`src/rtl/fp8_add_sequencer.sv`:
```
// Feeds operand pairs from a byte FIFO into a single-shot E4M3 adder,
// clears it, waits a fixed settle window, and returns the sum on a valid/ready port.
module fp8_add_sequencer #(
  parameter int unsigned FIFO_DEPTH    = 4,
  parameter int unsigned SETTLE_CYCLES = 5,
  parameter int unsigned CNT_W         = 8
) (
  input  logic             clock,
  input  logic             reset,
  input  logic             in_valid,
  output logic             in_ready,
  input  logic [7:0]       in_data,
  output logic [7:0]       adder_a,
  output logic [7:0]       adder_b,
  output logic             adder_clear,
  input  logic [7:0]       adder_y,
  output logic             out_valid,
  input  logic             out_ready,
  output logic [7:0]       out_data,
  output logic [CNT_W-1:0] pair_count
);

  localparam int unsigned PTR_W  = (FIFO_DEPTH > 1) ? $clog2(FIFO_DEPTH) : 1;
  localparam int unsigned FCNT_W = $clog2(FIFO_DEPTH + 1);
  localparam int unsigned SET_W  = (SETTLE_CYCLES > 1) ? $clog2(SETTLE_CYCLES) : 1;

  typedef enum logic [2:0] {IDLE, FETCH_B, CLEAR, SETTLE, HOLD} state_t;

  state_t              state;
  logic [7:0]          mem [FIFO_DEPTH];
  logic [PTR_W-1:0]    wr_ptr;
  logic [PTR_W-1:0]    rd_ptr;
  logic [FCNT_W-1:0]   count;
  logic [SET_W-1:0]    settle_cnt;
  logic                push;
  logic                pop;
  logic                pair_ready;

  assign in_ready    = (count != FCNT_W'(FIFO_DEPTH));
  assign push        = in_valid && in_ready;
  assign pair_ready  = (count >= FCNT_W'(2));
  assign pop         = ((state == IDLE) && pair_ready) || (state == FETCH_B);
  assign adder_clear = !reset || (state == CLEAR);

  // Storage needs no reset; occupancy is tracked by the pointers and count.
  always_ff @(posedge clock) begin
    if (push) mem[wr_ptr] <= in_data;
  end

  always_ff @(posedge clock or negedge reset) begin
    if (!reset) begin
      wr_ptr <= '0;
      rd_ptr <= '0;
      count  <= '0;
    end else begin
      if (push) wr_ptr <= wr_ptr + PTR_W'(1);
      if (pop)  rd_ptr <= rd_ptr + PTR_W'(1);
      case ({push, pop})
        2'b10:   count <= count + FCNT_W'(1);
        2'b01:   count <= count - FCNT_W'(1);
        default: count <= count;
      endcase
    end
  end

  // Pair sequencing: fetch a, fetch b, clear the adder, settle, hold the result.
  always_ff @(posedge clock or negedge reset) begin
    if (!reset) begin
      state      <= IDLE;
      adder_a    <= '0;
      adder_b    <= '0;
      out_data   <= '0;
      out_valid  <= 1'b0;
      pair_count <= '0;
      settle_cnt <= '0;
    end else begin
      case (state)
        IDLE: begin
          if (pair_ready) begin
            adder_a <= mem[rd_ptr];
            state   <= FETCH_B;
          end
        end
        FETCH_B: begin
          adder_b <= mem[rd_ptr];
          state   <= CLEAR;
        end
        CLEAR: begin
          settle_cnt <= SET_W'(SETTLE_CYCLES - 1);
          state      <= SETTLE;
        end
        SETTLE: begin
          if (settle_cnt == '0) begin
            out_data  <= adder_y;
            out_valid <= 1'b1;
            state     <= HOLD;
          end else begin
            settle_cnt <= settle_cnt - SET_W'(1);
          end
        end
        HOLD: begin
          if (out_ready) begin
            out_valid  <= 1'b0;
            pair_count <= pair_count + CNT_W'(1);
            state      <= IDLE;
          end
        end
        default: state <= IDLE;
      endcase
    end
  end

endmodule

```
`config.mk`:
```
export PLATFORM = asap7
export DESIGN_NAME = fp8_add_sequencer
export DESIGN_NICKNAME = d
export VERILOG_FILES = /design/src/rtl/fp8_add_sequencer.sv
export SDC_FILE = /design/constraint.sdc
export NUM_CORES = 1
export LEC_CHECK = 0
export BUFFER_PORTS_ARGS = -buffer_cell BUFx3_ASAP7_75t_R
export CAP_MARGIN = 40
export CORE_UTILIZATION = 53
export CORNER = TC
export CTS_CLUSTER_SIZE = 30
export DETAILED_ROUTE_END_ITERATION = 8
export PLACE_DENSITY_LB_ADDON = 0.25
export SLEW_MARGIN = 20
export SYNTH_ARGS = -nofsm -noshare
export SYNTH_HDL_FRONTEND = slang
export SYNTH_SLANG_ARGS = --single-unit
```
`constraint.sdc`:
```
# times in ps, capacitances in fF
create_clock -name clock -period 335 [get_ports clock]
set_input_delay 67 -clock clock [delete_from_list [all_inputs] [get_ports clock]]
set_output_delay 67 -clock clock [all_outputs]
set_load 5 [all_outputs]
```
==> flow_summary_export.csv, run 1 <==
group,metric,value,unit
placed_design,post_dp_cell_area,61.12,µm²
pwr,p_leak,43.70,nW
setup_path,crit_path_start_kind,"register",
floorplan,io_pins,55,
clock_network,clock-root-buffer,"BUFx2",
grt,track_usage,0.07657,
pwr,switchingPower,623.4,µW
grt,grt-busiest-layer,"M2",
drt,wirelength_m2,389,µm
yosys,ys_ff_latch,78,
clock_network,cts_hold_buf,0,
setup_path,required,268,ps
pwr,sw_frac_of_total,0.3923,
drt,post_drt_wl_per_cell,1.600,µm
setup_path,arrival,250,ps
grt,grt_util_m4,0.02579,
timing,final-hold-violation-count,0,
setup_path,worst_path_largest_cell_delay,84,ps
drt,dr.first_iter.drc_count,87,
grt,grt_pass1_wl,1464,µm
timing,finalCritPeriodShare,0.9474,
clock_network,clock_path_buffers,2,
timing,slew_headroom,0.5540,
setup_path,cp-end-kind,"primary output",
hold_path,holdCritPathClass,"input pin to register",
yosys,yosys_warnings,1,
grt,grt_max_degree,47,
clock_network,cts_num_sinks,78,
layout,area_growth,17.27,%
drt,num_vias,3491,
grt,use_m2,0.1876,
timing,holdWs,13.46,ps
pwr,p_total,1.589,mW
timing,fin_crit,317.4,ps
floorplan,dieArea,145.2,µm²
yosys,yosysUniqueCellTypes,29,
drt,dr_wl_m4,79,µm
placed_design,hpwl,653.4,µm
yosys,syn_area,53.52,µm²
timing,setup_violations,0,
grt,grt_overflow,0,
yosys,synth-seq-area-share,0.5001,
timing,fmax,3151,MHz
timing,worst_pin_slew,142.7,ps
layout,fillCellCount,552,
clock_network,path_clk_slew,40,ps
clock_network,cts_setup_buffers,0,
drt,wl,907,µm
grt,gr-usage-m3,0.1360,
pwr,p_int,965.8,µW
grt,grt_pass1_vias,3195,
layout,fin_util,0.6464,
floorplan,num_rows,36,
pwr,p_seq_frac,0.378,
timing,drv_slew,0,
pwr,p_comb_frac,0.518,
setup_path,cp_cell_sequence,"NAND2x1 > OR2x2 > BUFx3",
setup_path,critPathBufInv,1,
pwr,p_clk_frac,0.104,
yosys,yosys.area.top_type_share,0.3258,
layout,finish.instance_area,62.77,µm²
layout,n_antenna_cell,0,
setup_path,crit_path_max_fanout,9,
floorplan,chipWidth,12.05,µm
clock_network,ctsResizeCount,0,
floorplan,core_area,97.10,µm²
clock_network,tritoncts,"built",
timing,fin_skew,6.328,ps
drt,drc_errors,0,
drt,antenna_left,0,
clock_network,htree_levels,3,
timing,rsz0062_at_grt,"no",
yosys,syn_inst,392,
layout,drive_gt1_frac,0.2949,
setup_path,critical_path_class,"register to primary output",
layout,nets,510,
placed_design,gp_congestion,0.5354,
yosys,yosysTopAreaCell,"DFFASRHQNx1",
timing,final.setup.tns,0,ps
run_status,status,"finished, final reports clean",
flow_run,maxCapViolCount,0,
floorplan,die_h,12.05,µm
drt,firstDrtPassIters,3,
yosys,syn_avg_cell_area,0.1365,µm²
clock_network,clkLatencyLatePin,66,ps
clock_network,cts_buffers,9,
drt,vias_per_cell,6.157,
drt,route.m3.wl,403,µm
floorplan,start_util,0.5512,
pwr,power_density,25320,nW/µm²
pwr,ir_drop,8771,µV
yosys,synth.area.top_cells,"DFFASRHQNx1 33%, DFFHQNx1 17%, AO21x1 8.7%",
setup_path,slowest_stage,"DFFASRHQNx1",
setup_path,cpLargestDelayFamily,"flip-flops",
placed_design,io_buffers,54,
## per-stage QoR
stage	worst slack [ps]	std cells
floorplan	83.48	437
global placement	69.50	550
detailed placement	65.28	550
CTS	2.751	566
global route	2.661	567
finish	17.62	567
## kinds of logic (layout without fill, tap and decap cells)
| logic type | after synthesis | count (layout) | share of synthesized area |
|---|---|---|---|
| compound gates | 107 | 107 | 0.1948 |
| simple gates | 103 | 103 | 0.1743 |
| buf+inv | 90 | 148 | 0.09044 |
| flops | 78 | 78 | 0.5001 |
| xor+xnor | 13 | 13 | 0.03950 |
| other cells | 1 | 46 | 0.0008172 |
## routing by layer
layer	part of all wire	vias to the layer above
M1	-	1407
M2	0.43	1866
M3	0.44	184
M4	0.087	34
M5	0.037	0
M6	0	0
M7	0	-
## Yosys cell counts
| master | count |
|---|---|
| DFFASRHQNx1 | 46 |
| AND3x1 | 18 |
| AOI21x1 | 1 |
| AO21x1 | 53 |
| OA211x2 | 13 |
| OR4x1 | 6 |
| OR5x1 | 3 |
| AND4x1 | 2 |
| XNOR2x2 | 9 |
| INVx2 | 1 |
| OR2x2 | 3 |
| OA21x2 | 35 |
| AND2x2 | 4 |
| NOR2x1 | 18 |
| BUFx6f | 2 |
| DFFHQNx1 | 32 |
| AO32x1 | 1 |
| TIEHIx1 | 1 |
| BUFx3 | 7 |
| OR3x1 | 6 |
| XNOR2x1 | 2 |
| NAND2x2 | 1 |
| BUFx2 | 8 |
| NAND2x1 | 41 |
| OAI21x1 | 4 |
| INVx1 | 70 |
| AND2x4 | 1 |
| BUFx4f | 2 |
| XOR2x2 | 2 |
## final cells by class
cell class / instances / area (µm²) / share of cell area
clock buffer: 11 / 1.166 / 0.01858
clock inverter: 5 / 0.3937 / 0.006272
inverter: 71 / 3.120 / 0.04971
multi-input combinational: 223 / 21.87 / 0.3484
sequential: 78 / 26.77 / 0.4265
tap: 72 / 2.100 / 0.03345
tie: 46 / 2.012 / 0.03206
timing repair buffer: 61 / 5.336 / 0.08502
## cell usage in the layout (no fill, tap or decap), types with 3 or more instances in the layout
cell type and n:
DFFHQNx1 32, OR4x1 6, INVx1 70, AND3x1 18, OR2x2 3, BUFx3 61
TIEHIx1 46, INVx3 4, BUFx2 10, DFFASRHQNx1 46, NAND2x1 41, AND2x2 4
OR5x1 3, OR3x1 6, OAI21x1 4, OA211x2 13, AO21x1 53, NOR2x1 18
XNOR2x2 9, OA21x2 35
## sequential cells by signal (all words and copies together), names as in the netlist, 3 cells and up
name / cells
adder_a: 8
out_data: 8
mem: 32
settle_cnt: 3
pair_count: 8
state: 3
adder_b: 8
count: 3
## final timing paths
check | depth (start not counted) | start | slack, ps | end
min reg2reg | 1 | out_valid | 57 | out_valid
min | 2 | adder_y[6] | 13 | out_data[6]
max | 3 | count[1] | 18 | in_ready
max reg2reg | 5 | state[1] | 56 | adder_a[0]
min in group asynchronous | 2 | reset | 29 | pair_count[5]
max in group asynchronous | 2 | reset | 264 | adder_b[1]
## power groups by stage
stage	clock, mW	combinational (mW)	sequential (mW)
detailed placement	0	0.818	0.617
floorplan	0	0.702	0.594
global route	0.176	0.862	0.609
finish	0.165	0.824	0.600
global placement	0	0.808	0.614
CTS	0.167	0.821	0.604
(Power assumes the default switching activity.)
==> run 2: changes to the inputs <==
CORE_UTILIZATION = 55   (was 53)
RECOVER_POWER = 100   (was default)
==> run 2 against run 1 <==
Critical endpoint unchanged; largest power group unchanged; global-route usage increased by 0.55 points; largest cell class unchanged; via count increased by 0.46%; non-clock buffer count did not move.
==> flow_summary_export.csv, run 2 (synthesis gave the netlist of run 1 again) <==
group,metric,value,unit
grt,grt_util_m4,0.02792,
drt,num_vias,3507,
drt,firstDrtPassIters,3,
clock_network,clock-root-buffer,"BUFx2",
clock_network,path_clk_slew,39,ps
pwr,p_leak,41.99,nW
clock_network,htree_levels,3,
clock_network,cts_setup_buffers,0,
drt,route.m3.wl,425,µm
clock_network,clkLatencyLatePin,66,ps
layout,mostFrequentLayoutCell,"INVx1",
timing,fin_crit,316.8,ps
timing,slew_headroom,0.3668,
clock_network,cts_num_sinks,78,
clock_network,ctsResizeCount,0,
pwr,ir_drop,7053,µV
flow_run,maxCapViolCount,0,
timing,worst_pin_slew,202.6,ps
placed_design,hpwl,662.7,µm
placed_design,io_buffers,54,
floorplan,start_util,0.5603,
setup_path,critPathBufInv,1,
clock_network,clock_path_buffers,2,
layout,largest_reg_flops,32,
grt,use_m2,0.1952,
setup_path,arrival,250,ps
timing,finalCritPeriodShare,0.9457,
drt,post_drt_wl_per_cell,1.591,µm
floorplan,io_pins,55,
layout,area_growth,15.88,%
clock_network,cts_buffers,9,
clock_network,cts_hold_buf,0,
drt,drc_errors,0,
layout,nets,510,
grt,grt-busiest-layer,"M2",
timing,fin_skew,6.717,ps
timing,rsz0062_at_grt,"no",
timing,drv_slew,0,
grt,grt_overflow,0,
run_status,status,"finished, final reports clean",
floorplan,chipWidth,11.86,µm
setup_path,crit_path_start_kind,"register",
timing,final.setup.tns,0,ps
layout,final_cell_mix,"70 x INVx1, 53 x AO21x1, 47 x BUFx2",
floorplan,dieArea,140.8,µm²
timing,setup_violations,0,
drt,dr.first_iter.drc_count,117,
grt,track_usage,0.08204,
drt,dr_wl_m4,91,µm
drt,wirelength_m2,353,µm
setup_path,cp_cell_sequence,"NAND2x1 > OR2x2 > BUFx3",
setup_path,critical_path_class,"register to primary output",
grt,grt_pass1_vias,3294,
drt,antenna_left,0,
clock_network,tritoncts,"built",
layout,drive_gt1_frac,0.2949,
setup_path,cpLargestDelayFamily,"flip-flops",
grt,grt_pass1_wl,1486,µm
layout,regMostFlops,"mem",
floorplan,core_area,95.53,µm²
hold_path,holdCritPathClass,"input pin to register",
floorplan,die_h,11.86,µm
layout,instances_no_fill,567,
setup_path,worst_path_largest_cell_delay,84,ps
grt,grt_max_degree,47,
placed_design,dp_worst_setup_slack,65.10,ps
timing,setup_ws,18.19,ps
placed_design,dp.cells,550,
pwr,power_density,25020,nW/µm²
layout,n_antenna_cell,0,
grt,gr-usage-m3,0.1530,
setup_path,required,268,ps
layout,finish.instance_area,62.02,µm²
timing,final-hold-violation-count,0,
placed_design,post_dp_cell_area,61.18,µm²
placed_design,gp_congestion,0.5465,
setup_path,cp-end-kind,"primary output",
floorplan,num_rows,36,
setup_path,slowest_stage,"DFFASRHQNx1",
timing,fmax,3156,MHz
drt,vias_per_cell,6.185,
drt,wl,902,µm
setup_path,crit_path_max_fanout,9,
run 2: changes by cell type in the layout (fill, tap and decap cells not counted):
| cell | change |
|---|---|
| INVx3 | +1 |
| AND2x4 | -1 |
| BUFx10 | +2 |
| INVx5 | -1 |
| BUFx24 | -1 |
| AND2x2 | +1 |
| BUFx2 | +37 |
| BUFx3 | -38 |
run 2: final cells by class:
class | instances | area [µm²]
fill | 553 | 33.50
sequential | 78 | 26.77
multi-input combinational | 223 | 21.81
timing repair buffer | 61 | 4.782
inverter | 71 | 3.120
tap | 72 | 2.100
tie | 46 | 2.012
clock buffer | 11 | 1.064
clock inverter | 5 | 0.3645
run 2: final timing paths:
path / start / to / slack, ps / depth (start not counted)
setup / recovery: count[1] / in_ready / 18 / 3
hold / removal: adder_y[3] / out_data[3] / 14 / 2
setup reg to reg: state[1] / out_data[0] / 36 / 5
hold reg to reg: out_valid / out_valid / 59 / 1
max in group asynchronous: reset / adder_b[0] / 237 / 2
min in group asynchronous: reset / pair_count[3] / 53 / 2
run 2: metrics by stage:
step                hold WS [ps]    util  power (mW)
finish                     14.13  0.6493       1.552
global route               8.706  0.6493       1.609
CTS                        13.61  0.6554       1.583
detailed placement         62.32  0.6404       1.436
global placement           58.50  0.6404       1.424
floorplan                  45.84       -       1.297
run 2: report_power, final:
part           switching, mW  leakage [nW]  internal (mW)
combinational          0.414          24.6          0.379
clock                 0.0960          1.61         0.0580
sequential             0.108          15.8          0.497
total                  0.618          42.0          0.934
run 2: worst reg2reg max path: stages, from the launching register on:
cell and delay, ps:
DFFASRHQNx1 80, BUFx2 39, OR5x1 69, BUFx2 51, NAND2x1 21, OA21x2 24
run 2: routing by layer:
metal  vias up  part of all wire
M7           -                 0
M6           0                 0
M5           0             0.034
M4          38              0.10
M3         182              0.47
M2        1880              0.39
M1        1407                 -
==> run 3: changes to the inputs <==
CORE_ASPECT_RATIO = 1.1   (was default)
==> run 3 against run 2 <==
Critical path depth stayed put; register-to-register slack improved by 5 ps; clock power is 6% higher; die area hardly changed; fmax is essentially flat; worst hold slack better by 0.90 ps; sequential power decreased by 1%; count of clock-buffer cells in the layout rose by 1; largest cell class unchanged.
==> flow_summary_export.csv, run 3 (synthesis gave the netlist of run 1 again) <==
group,metric,value,unit
run_status,status,"finished, final reports clean",
floorplan,io_pins,55,
drt,dr.first_iter.drc_count,117,
timing,setup_violations,0,
setup_path,slowest_stage,"DFFASRHQNx1",
placed_design,dp.cells,555,
clock_network,ctsResizeCount,0,
clock_network,clock-root-buffer,"BUFx2",
pwr,ir_drop,7180,µV
layout,n_antenna_cell,0,
setup_path,cp-end-kind,"primary output",
grt,grt_pass1_wl,1520,µm
drt,route.m3.wl,412,µm
timing,drv_slew,0,
drt,antenna_left,0,
timing,final.setup.tns,0,ps
clock_network,cts_buffers,9,
timing,fin_crit,317.1,ps
timing,fmax,3154,MHz
layout,mostFrequentLayoutCell,"INVx1",
clock_network,clock_path_buffers,2,
setup_path,cpLargestDelayFamily,"flip-flops",
drt,drc_errors,0,
floorplan,core_area,95.85,µm²
drt,dr_wl_m4,74,µm
timing,finalCritPeriodShare,0.9464,
setup_path,worst_path_largest_cell_delay,84,ps
floorplan,die_h,12.35,µm
timing,setup_ws,17.94,ps
setup_path,reg2reg_to,"out_data[6]",
pwr,p_leak,42.13,nW
drt,post_drt_wl_per_cell,1.559,µm
placed_design,hpwl,652.3,µm
layout,ff_latch_area,26.77,µm²
drt,vias_per_cell,6.138,
timing,slew_headroom,0.3592,
layout,final_cell_mix,"71 x INVx1, 53 x AO21x1, 48 x BUFx2",
timing,worst_pin_slew,205.0,ps
setup_path,arrival,250,ps
layout,fillCellCount,554,
placed_design,gp_congestion,0.5331,
drt,wirelength_m2,363,µm
clock_network,htree_levels,3,
timing,rsz0062_at_grt,"no",
setup_path,critical_path_class,"register to primary output",
layout,nets,511,
layout,regMostFlops,"mem",
layout,multi_input_area,21.75,µm²
setup_path,crit_start,"count[1]",
setup_path,crit_path_max_fanout,9,
drt,num_vias,3511,
placed_design,post_dp_cell_area,61.32,µm²
setup_path,required,268,ps
timing,fin_skew,5.572,ps
setup_path,crit_path_end,"in_ready",
layout,area_growth,16.34,%
clock_network,tritoncts,"built",
layout,largest_reg_flops,32,
clock_network,clkLatencyLatePin,66,ps
clock_network,cts_hold_buf,0,
setup_path,rrSetupSlack,41,ps
drt,firstDrtPassIters,2,
grt,track_usage,0.08257,
layout,instances_no_fill,572,
flow_run,maxCapViolCount,0,
grt,grt_pass1_vias,3369,
timing,holdWs,15.03,ps
floorplan,start_util,0.5584,
pwr,power_density,25060,nW/µm²
timing,final-hold-violation-count,0,
clock_network,cts_setup_buffers,1,
clock_network,path_clk_slew,38,ps
setup_path,cp_cell_sequence,"NAND2x1 > OR2x2 > BUFx3",
hold_path,holdCritPathClass,"input pin to register",
setup_path,crit_cells,3,
clock_network,cts_num_sinks,78,
grt,grt_overflow,0,
layout,finish.instance_area,62.27,µm²
floorplan,chipWidth,11.41,µm
setup_path,critPathBufInv,1,
setup_path,crit_path_start_kind,"register",
placed_design,io_buffers,54,
placed_design,dp_worst_setup_slack,66.41,ps
floorplan,dieArea,140.8,µm²
setup_path,r2r_start,"state[2]",
drt,wl,892,µm
floorplan,num_rows,38,
grt,grt_max_degree,47,
setup_path,r2r_cells,5,
layout,drive_gt1_frac,0.2923,
## run 3: cell type report
cell class | instances | area share
clock buffers | 12 | 0.01990
inverters | 71 | 0.04987
flip-flops and latches | 78 | 0.4299
tie cells | 46 | 0.03231
repair buffers | 62 | 0.07797
clock inverters | 4 | 0.005151
well taps | 76 | 0.03559
multi-input cells | 223 | 0.3493
## run 3: worst reg2reg max path: stages (launching register included)
cell and delay [ps]:
DFFASRHQNx1 90, INVx1 37, OR5x1 52, BUFx2 47, NAND2x1 27, OA21x2 24
## run 3: layer usage
layer,share of wire,GRT usage
M2,0.41,0.1955
M3,0.46,0.1531
M4,0.083,0.02118
M5,0.045,0.03912
M6,0,0
M7,0,0
## run 3: where the power goes
group	internal, mW	switching (mW)	leakage [nW]
Combinational	0.381	0.420	24.6
Clock	0.0673	0.0957	1.82
Sequential	0.497	0.0990	15.8
Total	0.945	0.615	42.1
## run 3: how the worst min path moves through the flow
stage                    start          end  slack [ps]  cells past startpoint
floorplan                reset   adder_a[0]          46                      0
global placement     out_valid    out_valid          59                      1
detailed placement   out_valid    out_valid          59                      1
CTS                 adder_y[7]  out_data[7]          12                      2
global route        adder_y[7]  out_data[7]           6                      2
finish              adder_y[7]  out_data[7]          15                      2
## run 3: metrics by stage
stage / total power [mW] / utilization
after floorplan: 1.297 / -
after global placement: 1.422 / 0.6398
after detailed placement: 1.435 / 0.6398
after CTS: 1.594 / 0.6570
after global routing: 1.622 / 0.6497
final: 1.560 / 0.6497
